$ cat src/rtl/ext_mem_router.sv
// rtl/ext_mem_router.sv - CPU memory port router to NUM_REGIONS base/mask decoded slave regions
//
// Purpose:
//   Decodes one CPU word address against programmable base/mask windows.
//   Each access is registered and runs through IDLE -> ACCESS -> RESP.
//   A miss skips ACCESS and reports err_o in RESP.
//   A slave that holds its wait for TIMEOUT cycles is abandoned with err_o.
//
// Ports:
//   clk, rst_n          clock, asynchronous active-low reset
//   addr_i / wdata_i    CPU word address and write data
//   be_i                CPU byte enables
//   re_i / we_i         CPU read/write request levels (write wins if both high)
//   rdata_o             read result, valid in RESP
//   needWait_o          CPU must hold its request while high
//   err_o               unmapped or timed-out access, RESP cycle only
//   addr_o              region-local offset of the latched address
//   wdata_o / be_o      latched write data and byte enables (all ones on reads)
//   re_o / we_o         one-hot per-region strobes during ACCESS
//   rdata_i             per-region read data, region i at [i*DATA_W +: DATA_W]
//   needWait_i          per-region wait
module ext_mem_router #(
  parameter int NUM_REGIONS = 4,
  parameter int ADDR_W      = 24,
  parameter int DATA_W      = 16,
  parameter logic [NUM_REGIONS*ADDR_W-1:0] REGION_BASE =
    {24'h800000, 24'h480000, 24'h400000, 24'h000000},
  parameter logic [NUM_REGIONS*ADDR_W-1:0] REGION_MASK =
    {24'h800000, 24'hFFFFFE, 24'hF80000, 24'hC00000},
  parameter int TIMEOUT     = 255
) (
  input  logic                          clk,
  input  logic                          rst_n,
  input  logic [ADDR_W-1:0]             addr_i,
  input  logic [DATA_W-1:0]             wdata_i,
  input  logic [DATA_W/8-1:0]           be_i,
  input  logic                          re_i,
  input  logic                          we_i,
  output logic [DATA_W-1:0]             rdata_o,
  output logic                          needWait_o,
  output logic                          err_o,
  output logic [ADDR_W-1:0]             addr_o,
  output logic [DATA_W-1:0]             wdata_o,
  output logic [DATA_W/8-1:0]           be_o,
  output logic [NUM_REGIONS-1:0]        re_o,
  output logic [NUM_REGIONS-1:0]        we_o,
  input  logic [NUM_REGIONS*DATA_W-1:0] rdata_i,
  input  logic [NUM_REGIONS-1:0]        needWait_i
);

  localparam int BE_W = DATA_W / 8;
  localparam int SW   = (NUM_REGIONS > 1) ? $clog2(NUM_REGIONS) : 1;
  localparam int TW   = (TIMEOUT > 1) ? $clog2(TIMEOUT) : 1;
  localparam logic [TW-1:0] TIMER_LAST = TW'(TIMEOUT - 1);

  typedef enum logic [1:0] {
    ST_IDLE   = 2'd0,
    ST_ACCESS = 2'd1,
    ST_RESP   = 2'd2
  } state_t;

  state_t state_q, state_d;

  logic [ADDR_W-1:0] addr_q;
  logic [DATA_W-1:0] wdata_q;
  logic [BE_W-1:0]   be_q;
  logic [DATA_W-1:0] rdata_q;
  logic              err_q;
  logic              rw_q;     // 1 = write
  logic [SW-1:0]     sel_q;
  logic [TW-1:0]     timer_q;

  logic              req;
  logic              hit_any;
  logic [SW-1:0]     hit_idx;
  logic [ADDR_W-1:0] local_addr;
  logic              sel_wait;
  logic [DATA_W-1:0] sel_rdata;
  logic              timer_done;

  assign req        = re_i | we_i;
  assign timer_done = (timer_q == TIMER_LAST);

  // Address decode: scanning from the top down lets the lowest matching
  // index overwrite higher ones, so the lowest region wins on overlap.
  always_comb begin
    hit_any    = 1'b0;
    hit_idx    = '0;
    local_addr = addr_i;
    for (int i = NUM_REGIONS - 1; i >= 0; i--) begin
      if ((addr_i & REGION_MASK[i*ADDR_W +: ADDR_W]) == REGION_BASE[i*ADDR_W +: ADDR_W]) begin
        hit_any    = 1'b1;
        hit_idx    = SW'(i);
        local_addr = addr_i & ~REGION_MASK[i*ADDR_W +: ADDR_W];
      end
    end
  end

  // Selected slave's wait and read data.
  always_comb begin
    sel_wait  = 1'b0;
    sel_rdata = '0;
    for (int i = 0; i < NUM_REGIONS; i++) begin
      if (sel_q == SW'(i)) begin
        sel_wait  = needWait_i[i];
        sel_rdata = rdata_i[i*DATA_W +: DATA_W];
      end
    end
  end

  // State register
  always_ff @(posedge clk or negedge rst_n) begin
    if (!rst_n) begin
      state_q <= ST_IDLE;
    end else begin
      state_q <= state_d;
    end
  end

  // Next-state logic
  always_comb begin
    state_d = state_q;
    case (state_q)
      ST_IDLE: begin
        if (req) begin
          state_d = hit_any ? ST_ACCESS : ST_RESP;
        end
      end
      ST_ACCESS: begin
        if (!sel_wait || timer_done) begin
          state_d = ST_RESP;
        end
      end
      ST_RESP: begin
        state_d = ST_IDLE;
      end
      default: begin
        state_d = ST_IDLE;
      end
    endcase
  end

  // Outputs. Strobes are decoded from the state, so an asynchronous reset
  // drops them in the same cycle it arrives.
  always_comb begin
    re_o       = '0;
    we_o       = '0;
    needWait_o = req & (state_q != ST_RESP);
    if (state_q == ST_ACCESS) begin
      for (int i = 0; i < NUM_REGIONS; i++) begin
        if (sel_q == SW'(i)) begin
          re_o[i] = ~rw_q;
          we_o[i] = rw_q;
        end
      end
    end
  end

  // Access datapath: latch on request, capture or fault on completion.
  always_ff @(posedge clk or negedge rst_n) begin
    if (!rst_n) begin
      addr_q  <= '0;
      wdata_q <= '0;
      be_q    <= '0;
      rdata_q <= '0;
      err_q   <= 1'b0;
      rw_q    <= 1'b0;
      sel_q   <= '0;
      timer_q <= '0;
    end else begin
      case (state_q)
        ST_IDLE: begin
          if (req) begin
            addr_q  <= local_addr;
            wdata_q <= wdata_i;
            be_q    <= we_i ? be_i : {BE_W{1'b1}};
            rw_q    <= we_i;
            sel_q   <= hit_idx;
            timer_q <= '0;
            if (!hit_any) begin
              err_q   <= 1'b1;
              rdata_q <= '0;
            end
          end
        end
        ST_ACCESS: begin
          if (!sel_wait) begin
            err_q <= 1'b0;
            // Writes leave the previous read result on rdata_o.
            if (!rw_q) begin
              rdata_q <= sel_rdata;
            end
          end else if (timer_done) begin
            err_q   <= 1'b1;
            rdata_q <= '0;
          end else begin
            timer_q <= timer_q + TW'(1);
          end
        end
        ST_RESP: begin
          err_q <= 1'b0;
        end
        default: begin
          err_q <= 1'b0;
        end
      endcase
    end
  end

  assign rdata_o = rdata_q;
  assign err_o   = err_q;
  assign addr_o  = addr_q;
  assign wdata_o = wdata_q;
  assign be_o    = be_q;

endmodule

$ cat config.mk
export PLATFORM = ihp-sg13g2
export DESIGN_NAME = ext_mem_router
export DESIGN_NICKNAME = d
export VERILOG_FILES = /design/src/rtl/ext_mem_router.sv
export SDC_FILE = /design/constraint.sdc
export NUM_CORES = 1
export LEC_CHECK = 0
export ABC_AREA = 1
export ABC_CLOCK_PERIOD_IN_PS = 2700
export BUFFER_PORTS_ARGS = -buffer_cell sg13g2_buf_1
export CORE_ASPECT_RATIO = 2
export CORE_MARGIN = 17
export CORE_UTILIZATION = 45
export DETAILED_ROUTE_END_ITERATION = 10
export MAX_ROUTING_LAYER = Metal4
export PLACE_DENSITY = 0.75
export REMOVE_ABC_BUFFERS = 1
export SETUP_SLACK_MARGIN = 0.4
export SLEW_MARGIN = 20
export SYNTH_ARGS = -nofsm -noshare
export SYNTH_HDL_FRONTEND = slang
export SYNTH_SLANG_ARGS = --single-unit
export TNS_END_PERCENT = 5
$ cat constraint.sdc
create_clock -name clk -period 2.7 [get_ports clk]
set_clock_uncertainty 0.2 [all_clocks]
set_input_delay 0.135 -clock clk [delete_from_list [all_inputs] [get_ports clk]]
set_output_delay 0.135 -clock clk [all_outputs]
set_load 0.01 [all_outputs]
After elaboration in Yosys (flattened, before gate mapping)
Cells that the tools add are included.
{"block": "classes", "bitwise_logic": 3, "n_eq_ne": 15, "reduce_logical": 11, "addsub": 1, "muxes": 49}
{"cell": "16-bit two-way mux", "n": 9}
{"cell": "23-bit two-way mux", "n": 3}
{"cell": "16-bit case mux with 2 select lines", "n": 1}
{"cell": "24-bit zero test", "n": 1}
{"cell": "8-bit two-way mux", "n": 3}
{"cell": "23-bit by 22-bit == test with 1-bit output (second input constant)", "n": 1}
{"cell": "1-bit two-way mux", "n": 20}
{"cell": "2-bit two-way mux", "n": 8}
{"cell": "8-bit case mux with 2 select lines", "n": 1}
{"cell": "2-bit inequality test (second input constant)", "n": 6}
{"cell": "8-bit by 1-bit adder with 8-bit output (second input constant)", "n": 1}
{"cell": "8-bit == test (second input constant)", "n": 1}
{"cell": "4-bit two-way mux", "n": 2}
{"cell": "3-bit inequality test (second input constant)", "n": 2}
{"cell": "5-bit by 4-bit == test with 1-bit output (second input constant)", "n": 1}
{"cell": "5-bit AND reduction", "n": 1}
{"cell": "2-bit by 1-bit == test with 1-bit output (second input constant)", "n": 2}
{"cell": "2-bit == test (second input constant)", "n": 2}
{"cell": "2-bit zero test", "n": 2}
{"cell": "2-bit case mux with 2 select lines", "n": 1}
{"cell": "2-bit AND reduction", "n": 2}
{"cell": "4-bit AND reduction", "n": 1}
{"cell": "3-bit AND reduction", "n": 1}
{"cell": "1-bit case mux with 2 select lines", "n": 1}
{"cell": "6 further kinds", "n": 6}
{"block": "word_totals", "inputBits": 114, "elab_cells": 88, "out_inout_bits": 68, "ff_bits": 72}

Logic depth before layout (Yosys ltp)
Gate-level depths: netlist of the first run.
{"block": "logic_depth", "ltp_word": 9, "mapped_depth": 12, "mapped_depth_nobuf": 11}

Worst setup path before layout of the first run
OpenSTA, ideal clock, no wires.
{"block": "synth_path", "kind": "reg-to-reg", "startpoint": "reg sel_q[0]", "endpoint": "reg rdata_q[0], in the netlist rdata_o[0]", "synth_period_minus_slack_ns": 1.397, "setup_ns": 0.119, "setup_slack_ns": 1.303, "stages_incl_launch_ff": 12, "t_arrival_ns": 1.078, "required_ns": 2.381, "path_buffers": 1, "path_cell_list": "dfrbpq_1 -> nor2_2 -> nand2_1 -> and2_1 -> nand2_1 -> nand2_1 -> nand2b_2 -> nor2_2 -> nand2_2 -> buf_4 -> nand2_1 -> nand2_1"}
{"block": "synth_via", "elab_chain_len": 8, "word_cells_on_any_way": 18, "classes_between": "5 x eq/ne; 11 x mux; 2 x reduce/logical"}
{"item": "start: declaration", "line_no": "70", "text": "logic [SW-1:0] sel_q;"}
{"item": "start signal: assignment", "line_no": "178", "text": "sel_q <= hit_idx;"}
{"item": "2-bit zero test", "line_no": "104", "text": "if (sel_q == SW'(i)) begin"}
{"item": "16-bit two-way mux (4 in series)", "line_no": "104"}
{"item": "16-bit two-way mux", "line_no": "190", "text": "if (!rw_q) begin"}
{"item": "16-bit two-way mux", "line_no": "187", "text": "if (!sel_wait) begin"}
{"item": "16-bit case mux with 2 select lines", "line_no": "171", "text": "case (state_q)"}
{"item": "end signal: assignment", "line_no": "191", "text": "rdata_q <= sel_rdata;"}
{"item": "end: declaration", "line_no": "67", "text": "logic [DATA_W-1:0] rdata_q;"}
Parallel ways exist; a longest one is shown, timed or not. The select of a mux whose other input is x is not followed.
A chain may end at the register's enable or synchronous reset.

Worst setup path after layout of the first run
{"block": "layout_path", "startpoint": "reg sel_q[0]", "endpoint": "reg rdata_q[6], in the netlist rdata_o[6]"}
The elaborated chain is that of the path after synthesis.

==> out/qor.csv, run 1 <==
metric;value;unit
Tmin final;2.29;ns
R2R Setup Slk;0.41;ns
CTS tree;built;
starting density of the core;46.6;%
Placed Area;7770;um^2
Syn-to-layout area delta;60.5;%
RePlAce Congestion;0.733;
Fin. Hold Viols;0;
CP max FO;8;
ratio of cells with drive above 1 in the final layout;4.90;%
filler instances;507;
Detail Route Antenna Nets;0;
Buf/Inv on CP;4;
largest net degree at the start of global routing;17;
headroom to the max-slew limit;90.4;%
IO Pins;182;
average wire per cell in the routed design;30.4;um
Worst Path Arrival;2.27;ns
Syn. warnings;1;
register bit total from synthesis;71;
Worst Hold Class;in -> reg;
Max Cap Viol;0;
fin nets;801;
vias in the first global route;4113;
Post-Synthesis Cell Area;6330;um^2
Die Area;23800;um^2
WS Path Type;reg -> reg;
Pleak;0.321;uW
Worst Setup End Kind;flop;
RSZ-0062 raised after global routing;true;
VDD IR-drop max;4.26;mV
upper clock frequency limit;0.436;GHz
max-fanout violation count;1;
worst r2r dst;rdata_o[6]$_DFFE_PN0P_;
CP startpoint kind;flop;
reg2reg path depth;9;
failing checks;fanout limit;
Max Slew Vio Count;0;
Synth area leader;dfrbpq_1;
crit-path cells;nor2_2, buf_1, buf_1, a22oi_1, dlygate4sd3_1, a21oi_1, dlygate4sd3_1, nand3_1, nand2_1;
post-CTS setup buffers;0;
via/cell ratio;6.12;
Tcrit/Tclk final;84.9;%
Final WS setup;0.408;ns
Core Region;13600;um^2
Clock transition at path regs;0.03;ns
Hold EP;err_o$_DFFE_PN0P_;
Well Taps;0;
Post-Layout Inst Area;10200;um^2
1st-iter DRT viols;289;
die outline height;202;um
H-tree Lvls;4;
clk sinks;71;
outcome;finished with violations;
port buffer count;180;
worst-margin pin slew;0.241;ns
die width;118;um
CP max stage delay;0.42;ns
placed cell count;571;
initial antenna violation count;0;
PD cells;526;nW/um^2
area share of the leading cell type in the synthesized netlist;55.0;%
first-pass GRT wire length;31.7;mm
Non-Filler Instances;694;
pre-CTS setup slack;0.897;ns
sequential share of the synthesized area;55.0;%
Mapped Avg Cell Area;17.0;um^2
Netlist cell types;24;
GRT overflow;0;
cell family with the largest share of critical-path delay;buffers and inverters;
hold path cells;5;
top post-synthesis cells by area;dfrbpq_1 (55%), mux2_1 (10%), nand2_1 (7.6%), a22oi_1 (6.3%), nor2_1 (3.8%);
highest-delay cell along the critical path;dlygate4sd3_1;
Pre-antenna DRT Iters;4;
# diodes;0;
routed vias;4246;
Final setup viols;0;
Req. time, crit path;2.67;ns
clock root cell;buf_8;
total power;5350;uW
hold_sp;needWait_i[2];
total CTS buffers;17;
overall routing resource usage;17.0;%
deepest clock path buffer count;2;
DRC errors left;0;
worst skew pair latency;0.29;ns
Cells after Synth;372;
Cell Rows;43;
setup TNS;0;ns
RR Startpoint;sel_q[0]$_DFFE_PN0P_;
Post-Route WL;21.1;mm
post-DP HPWL;13.7;mm
registers in the layout (all words and copies together) (netlist names):
name	cells
rdata_o	16
addr_o	23
rw_q	1
sel_q	2
be_o	2
state_q	2
err_o	1
wdata_o	16
timer_q	8
worst reg2reg max path: cells and delay by family, from the launching register on:
family                 cells  stage delay [ns]
buffers and inverters      4             1.25
flip-flops                 1             0.22
AO/OA/AOI/OAI              2             0.20
AND/OR/NAND/NOR            3             0.30
Yosys cell counts:
| cell | instances |
|---|---|
| dfrbpq_1 | 71 |
| nand2_1 | 66 |
| a22oi_1 | 37 |
| mux2_1 | 36 |
| nor2_1 | 33 |
| inv_1 | 27 |
| a21oi_1 | 26 |
| nand3_1 | 20 |
| buf_1 | 14 |
| nor3_1 | 9 |
| o21ai_1 | 9 |
| nor2_2 | 4 |
| nand2_2 | 3 |
| nand2b_1 | 3 |
| nor2b_1 | 3 |
| a21o_1 | 2 |
| inv_2 | 2 |
| and2_1 | 1 |
| buf_2 | 1 |
| buf_4 | 1 |
| nand2b_2 | 1 |
| nand3b_1 | 1 |
| nand4_1 | 1 |
| tielo | 1 |
cells in the final DEF, fill, tap and decap left out:
master and count:
a21o_1 2, a21oi_1 26, a22oi_1 37, and2_1 1, buf_1 210, buf_16 16, buf_2 5, buf_8 1
dfrbpq_1 71, dlygate4sd3_1 97, inv_1 35, inv_2 3, mux2_1 36, nand2_1 65, nand2_2 4, nand2b_1 3
nand2b_2 1, nand3_1 20, nand3b_1 1, nand4_1 1, nor2_1 33, nor2_2 4, nor2b_1 3, nor3_1 9
o21ai_1 9, tielo 1
how the worst max path moves through the flow:
stage                                 startpoint                      to  slack (ns)  cells after the start
after CTS                   sel_q[0]$_DFFE_PN0P_  rdata_o[9]$_DFFE_PN0P_        0.43                     10
final                       sel_q[0]$_DFFE_PN0P_  rdata_o[6]$_DFFE_PN0P_        0.41                      9
after global placement                      we_i   addr_o[0]$_DFFE_PN0P_         1.0                      9
after floorplan           state_q[1]$_DFFE_PN0P_  timer_q[6]$_DFFE_PN0P_        0.48                      8
after global routing        sel_q[0]$_DFFE_PN0P_  rdata_o[6]$_DFFE_PN0P_        0.30                      9
after detailed placement                    we_i  wdata_o[6]$_DFFE_PN0P_        0.90                      9
where the power goes:
| group | total (uW) | switching [uW] | internal, uW |
|---|---|---|---|
| Combinational | 1790 | 950 | 841 |
| Clock | 1280 | 380 | 895 |
| Sequential | 2280 | 191 | 2090 |
timing repair:
item / CTS / global route
resized for setup: 0 / 6
setup endpoints to repair: 0 / 7
hold endpoints to repair: 68 / 0
hold buffers: 97 / 0
through the flow:
stage	util [%]	hold WS, ns
after floorplan	-	0.0320
after global routing	74.9	0.0490
after detailed placement	57.2	0.0791
final	74.9	0.0322
after CTS	74.8	0.0289
after global placement	57.2	0.0755
metal layers:
layer	up-vias	routed length (um)	track usage, %
Metal5	-	0	-
Metal4	0	2090	1.73
Metal3	294	7690	15.0
Metal2	1981	11300	34.8
Metal1	1971	-	-
area by class of cell:
| cell class | count | area (um^2) | area share [%] |
|---|---|---|---|
| clock buffer | 17 | 749 | 7.37 |
| timing repair buffer | 312 | 3150 | 31.0 |
| clock inverter | 9 | 49.0 | 0.482 |
| multi-input combinational | 255 | 2560 | 25.2 |
| sequential | 71 | 3480 | 34.2 |
| tie | 1 | 7.26 | 0.0714 |
| inverter | 29 | 163 | 1.61 |
logic make-up after synthesis:
kind of cell	count (synthesis)	share of synthesized area, %
buf+inv	45	4.53
mux	36	10.3
compound gates	74	11.8
other cells	1	0.115
flops	71	55.0
simple gates	145	18.3
(Power assumes the default switching activity.)
==> inputs of run 2 (changes only) <==
--- a/config.mk
+++ b/config.mk
@@ -5,15 +5,15 @@
 export SDC_FILE = /design/constraint.sdc
 export NUM_CORES = 1
 export LEC_CHECK = 0
-export ABC_AREA = 1
-export ABC_CLOCK_PERIOD_IN_PS = 2700
+export ABC_AREA = 0
+export ABC_CLOCK_PERIOD_IN_PS = 1890
 export BUFFER_PORTS_ARGS = -buffer_cell sg13g2_buf_1
 export CORE_ASPECT_RATIO = 2
 export CORE_MARGIN = 17
-export CORE_UTILIZATION = 45
+export CORE_UTILIZATION = 44
 export DETAILED_ROUTE_END_ITERATION = 10
 export MAX_ROUTING_LAYER = Metal4
-export PLACE_DENSITY = 0.75
+export PLACE_DENSITY = 0.76
 export REMOVE_ABC_BUFFERS = 1
 export SETUP_SLACK_MARGIN = 0.4
 export SLEW_MARGIN = 20
==> constraint.sdc (replaced) <==
create_clock -name clk -period 1.89 [get_ports clk]
set_clock_uncertainty 0.2 [all_clocks]
set_input_delay 0.0945 -clock clk [delete_from_list [all_inputs] [get_ports clk]]
set_output_delay 0.0945 -clock clk [all_outputs]
set_load 0.01 [all_outputs]
==> out/qor.csv, run 2 <==
metric;value;unit
outcome;finished with violations;
failing checks;fanout limit;
top post-synthesis cells by area;dfrbpq_1 (53%), mux2_1 (11%), mux4_1 (9.9%), o21ai_1 (4.2%), a22oi_1 (3.0%);
area share of the leading cell type in the synthesized netlist;53.0;%
average wire per cell in the routed design;31.9;um
Max Cap Viol;0;
Tcrit/Tclk final;80.6;%
Clock transition at path regs;0.03;ns
highest-delay cell along the critical path;mux4_1;
1st-iter DRT viols;288;
upper clock frequency limit;0.656;GHz
RSZ-0062 raised after global routing;true;
Die Area;24900;um^2
Syn. warnings;1;
Netlist cell types;32;
routed vias;3885;
clock root cell;buf_8;
hold_sp;addr_i[15];
cell mode on critical path;buf_2;
final core occ;72.1;%
sequential share of the synthesized area;53.0;%
RR Startpoint;sel_q[0]$_DFFE_PN0P_;
Pre-antenna DRT Iters;4;
starting density of the core;44.9;%
R2R Setup Slk;0.37;ns
headroom to the max-slew limit;87.8;%
die width;120;um
hold path cells;4;
setup TNS;0;ns
worst skew pair latency;0.29;ns
Largest register FFs;23;
die outline height;207;um
fin nets;752;
overall routing resource usage;15.5;%
Well Taps;0;
PD cells;707;nW/um^2
Final setup viols;0;
Post-Layout Inst Area;10500;um^2
largest net degree at the start of global routing;17;
first-pass GRT wire length;29.8;mm
Fin. Hold Viols;0;
port buffer count;180;
Worst Hold Class;in -> reg;
reg2reg path depth;7;
crit-path cells;mux4_1, buf_2, nor2_2, a21oi_2, buf_2, nand2_1, o21ai_1;
Core Region;14600;um^2
placed cell count;507;
Post-Route WL;20.5;mm
Worst Setup End Kind;flop;
worst r2r dst;rdata_o[5]$_DFFE_PN0P_;
Mapped Avg Cell Area;21.2;um^2
worst-margin pin slew;0.307;ns
GRT overflow;0;
initial antenna violation count;0;
CP startpoint kind;flop;
Pleak;0.366;uW
VDD IR-drop max;5.45;mV
Metal3 usage;13.8;%
Detail Route Antenna Nets;0;
Synth area leader;dfrbpq_1;
Metal4 Use GR;0.871;%
IO Pins;182;
CP max stage delay;0.26;ns
H-tree Lvls;4;
Tmin final;1.52;ns
RePlAce Congestion;0.755;
DRC errors left;0;
Worst Path Arrival;1.47;ns
Req. time, crit path;1.83;ns
Placed Area;7930;um^2
total power;7450;uW
Cells after Synth;309;
filler instances;589;
leading cell types by count after synthesis;dfrbpq_1 (71), mux2_1 (40), o21ai_1 (30);
commonest non-fill, non-tap cell in the layout;buf_1;
ratio of cells with drive above 1 in the final layout;6.82;%
Max Slew Vio Count;0;
deepest clock path buffer count;2;
CTS tree;built;
register bit total from synthesis;71;
Post-Synthesis Cell Area;6560;um^2
Non-Filler Instances;645;
WS Path Type;reg -> reg;
# hold bufs at CTS;106;
Cell Rows;45;
most numerous cell in the Yosys netlist;dfrbpq_1;
total CTS buffers;17;
GRT Metal2 Usage;32.3;%
post-DP HPWL;13.5;mm
max-fanout violation count;1;
Post-synth top flop;dfrbpq_1;
Hold EP;addr_o[19]$_DFFE_PN0P_;
via/cell ratio;6.02;
clk sinks;71;
# diodes;0;
Syn-to-layout area delta;60.6;%
global route hottest layer;Metal2;
most frequent cells in the layout;buf_1 (214), dlygate4sd3_1 (106), dfrbpq_1 (70), mux2_1 (40), o21ai_1 (30);
vias in the first global route;3908;
CP max FO;8;
run 2: changes by cell type after synthesis, moves of 4 or more:
cell / previous run / this run
nand2_1: 66 / 20
a21oi_1: 26 / 4
o21ai_1: 9 / 30
a22oi_1: 37 / 18
mux4_1: 0 / 17
inv_1: 27 / 11
nand3_1: 20 / 4
nor2_1: 33 / 18
nor4_1: 0 / 8
nand2_2: 3 / 9
and2_1: 1 / 6
buf_1: 14 / 10
mux2_1: 36 / 40
run 2: per-layer routing:
layer   routed length [um]  vias to the layer above
Metal4                1480                        0
Metal5                   0                        -
Metal3                7200                      181
Metal2               11900                     1827
Metal1                   -                     1877
run 2: layout make-up:
class | count | area, um^2 | share of cell area (%)
Sequential cell | 71 | 3480 | 33.0
Tie cell | 1 | 7.26 | 0.0689
Timing Repair Buffer | 329 | 3370 | 32.0
Clock inverter | 9 | 49.0 | 0.465
Clock buffer | 17 | 749 | 7.12
Inverter | 11 | 59.9 | 0.569
Multi-Input combinational cell | 207 | 2810 | 26.7
run 2: kinds of logic (layout without fill, tap and decap cells):
family          count (synthesis)  in the layout  synth area share [%]
flops                          71             71                  53.0
mux                            57             57                  20.9
buf+inv                        30            366                  4.10
compound gates                 56             56                  8.49
simple gates                   94             94                  13.3
other cells                     1              1                 0.111
run 2: worst max path at each step:
stage | from | endpoint | cells after the start | slack, ns
after global routing | sel_q[0]$_DFFE_PN0P_ | rdata_o[5]$_DFFE_PN0P_ | 7 | 0.31
after global placement | addr_i[3] | rdata_o[7]$_DFFE_PN0P_ | 7 | 0.40
after CTS | sel_q[1]$_DFFE_PN0P_ | rdata_o[2]$_DFFE_PN0P_ | 5 | 0.38
after detailed placement | addr_i[3] | rdata_o[5]$_DFFE_PN0P_ | 7 | 0.35
final | sel_q[0]$_DFFE_PN0P_ | rdata_o[5]$_DFFE_PN0P_ | 7 | 0.37
after floorplan | sel_q[0]$_DFFE_PN0P_ | rdata_o[2]$_DFFE_PN0P_ | 5 | 0.10
run 2: report_power, final:
group          internal [uW]  switching [uW]
Clock                   1280             520
Combinational           1280            1150
Sequential              2930             287
run 2: worst max-delay path: cells and delay by family, from the launching register on:
kind / cells / cell delay, ns
AO/OA/AOI/OAI: 2 / 0.28
buffers and inverters: 2 / 0.30
flip-flops: 1 / 0.20
multiplexers: 1 / 0.26
AND/OR/NAND/NOR: 2 / 0.16
run 2: metrics by stage:
stage                     hold WS [ns]  worst slack [ns]
after floorplan               -0.00864             0.103
after global placement          0.0554             0.397
after detailed placement        0.0561             0.350
after CTS                      0.00261             0.382
after global routing          -0.00458             0.315
final                          0.00225             0.366
run 2: what timing repair did:
action / CTS / global route
resized for setup: 2 / 9
setup buffers: 0 / 6
hold endpoints to repair: 67 / 1
endpoints found under the setup margin: 2 / 27
==> inputs of run 3 (changes only) <==
--- a/config.mk
+++ b/config.mk
@@ -6,7 +6,7 @@
 export NUM_CORES = 1
 export LEC_CHECK = 0
 export ABC_AREA = 0
-export ABC_CLOCK_PERIOD_IN_PS = 1890
+export ABC_CLOCK_PERIOD_IN_PS = 1400
 export BUFFER_PORTS_ARGS = -buffer_cell sg13g2_buf_1
 export CORE_ASPECT_RATIO = 2
 export CORE_MARGIN = 17
==> constraint.sdc (replaced) <==
create_clock -name clk -period 1.4 [get_ports clk]
set_clock_uncertainty 0.2 [all_clocks]
set_input_delay 0.07 -clock clk [delete_from_list [all_inputs] [get_ports clk]]
set_output_delay 0.07 -clock clk [all_outputs]
set_load 0.01 [all_outputs]
==> out/qor.csv, run 3 (synthesis gave the netlist of run 2 again) <==
metric;value;unit
outcome;finished with violations;
failing checks;hold timing, fanout limit;
upper clock frequency limit;0.721;GHz
Well Taps;0;
worst hold margin;-0.00194;ns
crit-path cells;nand4_1, nor4_2, buf_2, o21ai_1, buf_1, a21oi_1, nand2b_1;
first-pass GRT wire length;31.7;mm
Worst Hold Class;in -> reg;
Gate power share;36.2;%
CTS tree;built;
worst skew pair latency;0.29;ns
starting density of the core;44.9;%
hold path cells;5;
RSZ-0062 raised after global routing;true;
fin nets;780;
commonest non-fill, non-tap cell in the layout;buf_1;
total CTS buffers;17;
Pre-antenna DRT Iters;4;
R2R Setup Slk;0.01;ns
die width;120;um
filler instances;543;
die outline height;207;um
Clock transition at path regs;0.03;ns
most frequent cells in the layout;buf_1 (197), dlygate4sd3_1 (109), dfrbpq_1 (66), mux2_1 (40), o21ai_1 (30);
final core occ;77.0;%
CP max stage delay;0.20;ns
P_sw;2850;uW
Tcrit/Tclk final;99.1;%
Hold EP;state_q[1]$_DFFE_PN0P_;
overall routing resource usage;16.6;%
GRT overflow;0;
average wire per cell in the routed design;34.0;um
clock root cell;buf_8;
IO Pins;182;
highest-delay cell along the critical path;nand4_1;
initial antenna violation count;0;
Clk pwr share;22.8;%
worst r2r dst;timer_q[7]$_DFFE_PN0P_;
Die Area;24900;um^2
Pleak;0.334;uW
RR Startpoint;timer_q[4]$_DFFE_PN0P_;
Seq pwr share;41.0;%
Fin. Hold Viols;1;
Buf/Inv on CP;2;
RePlAce Congestion;0.753;
Largest register FFs;23;
max-fanout violation count;1;
vias in the first global route;4118;
Cell Int Power;7800;uW
clk sinks;71;
Max Slew Vio Count;0;
deepest clock path buffer count;2;
# diodes;0;
Worst Setup End Kind;flop;
reg2reg path depth;7;
H-tree Lvls;4;
WS Path Type;reg -> reg;
port buffer count;180;
WL Metal3;7.75;mm
largest net degree at the start of global routing;17;
Detail Route Antenna Nets;0;
WL Metal4;2.10;mm
Req. time, crit path;1.37;ns
routed vias;4166;
CP startpoint kind;flop;
post-DP HPWL;14.0;mm
Core Region;14600;um^2
VDD IR-drop max;10.3;mV
hold_sp;addr_i[23];
Cell Rows;45;
headroom to the max-slew limit;89.6;%
Tmin final;1.39;ns
Max Cap Viol;0;
Syn-to-layout area delta;71.7;%
via/cell ratio;6.19;
Post-Route WL;22.9;mm
worst-margin pin slew;0.260;ns
ratio of cells with drive above 1 in the final layout;16.8;%
Worst Path Arrival;1.36;ns
Final setup viols;0;
cell family with the largest share of critical-path delay;simple AND/OR/NAND/NOR gates;
PD cells;945;nW/um^2
CP max FO;3;
1st-iter DRT viols;278;
DRC errors left;0;
wl on Metal2;13.0;mm
Sw Ratio;26.8;%
==> run 3: power by group through the flow <==
stage          clock network [uW]  logic [uW]  registers (uW)
3_3_place_gp                    0        2910            4300
6_report                     2430        3860            4360
5_1_grt                      2530        4090            4430
4_1_cts                      2440        3370            4320
3_5_place_dp                    0        2990            4320
2_1_floorplan                   0        1630            4530
==> run 3: worst max-delay path by stage <==
| stage | cells after the start | endpoint | start |
|---|---|---|---|
| after floorplan | 5 | rdata_o[2]$_DFFE_PN0P_ | sel_q[0]$_DFFE_PN0P_ |
| after global placement | 5 | rdata_o[15]$_DFFE_PN0P_ | sel_q[0]$_DFFE_PN0P_ |
| after detailed placement | 6 | rdata_o[7]$_DFFE_PN0P_ | sel_q[1]$_DFFE_PN0P_ |
| after CTS | 7 | rdata_o[3]$_DFFE_PN0P_ | sel_q[0]$_DFFE_PN0P_ |
| after global routing | 7 | timer_q[7]$_DFFE_PN0P_ | timer_q[4]$_DFFE_PN0P_ |
| final | 7 | timer_q[7]$_DFFE_PN0P_ | timer_q[4]$_DFFE_PN0P_ |
==> run 3: routing by layer <==
layer,GRT usage (%),up-vias,share of wire [%]
Metal5,-,-,0
Metal4,1.50,0,9.2
Metal3,14.6,235,34
Metal2,34.1,1995,57
Metal1,-,1936,-
==> run 3: stage by stage <==
| step | instance area [um^2] | instances | total power [uW] | setup TNS, ns | worst slack, ns |
|---|---|---|---|---|---|
| final | 11300 | 673 | 10600 | 0 | 0.0131 |
| after global routing | 11300 | 673 | 11000 | -0.511 | -0.0528 |
| after CTS | 10900 | 665 | 10100 | 0 | 0.0762 |
| after detailed placement | 8060 | 520 | 7320 | -0.0234 | -0.0176 |
| after global placement | 8060 | 520 | 7200 | 0 | 0.0328 |
| after floorplan | 6350 | 290 | 6150 | -9.68 | -0.387 |
==> run 3: area by class of cell <==
class | instances | area [um^2] | area share (%)
Clock buffer | 17 | 749 | 6.65
Clock inverter | 9 | 49.0 | 0.435
Inverter | 11 | 65.3 | 0.580
Multi-Input combinational cell | 207 | 2940 | 26.1
Sequential cell | 71 | 3490 | 31.0
Tie cell | 1 | 7.26 | 0.0645
Timing Repair Buffer | 357 | 3960 | 35.2
==> run 3: timing repair <==
item	in CTS	in global routing
endpoints found under the setup margin	78	79
pin swaps	11	36
gates resized for setup	37	59
hold buffers	110	1
hold endpoints to repair	77	2
setup buffers	9	7
==> run 3: worst min-delay path, stage by stage <==
cell	delay, ns
buf_1	0.06
nand2b_1	0.11
nor2_1	0.07
nand2_1	0.08
o21ai_1	0.06
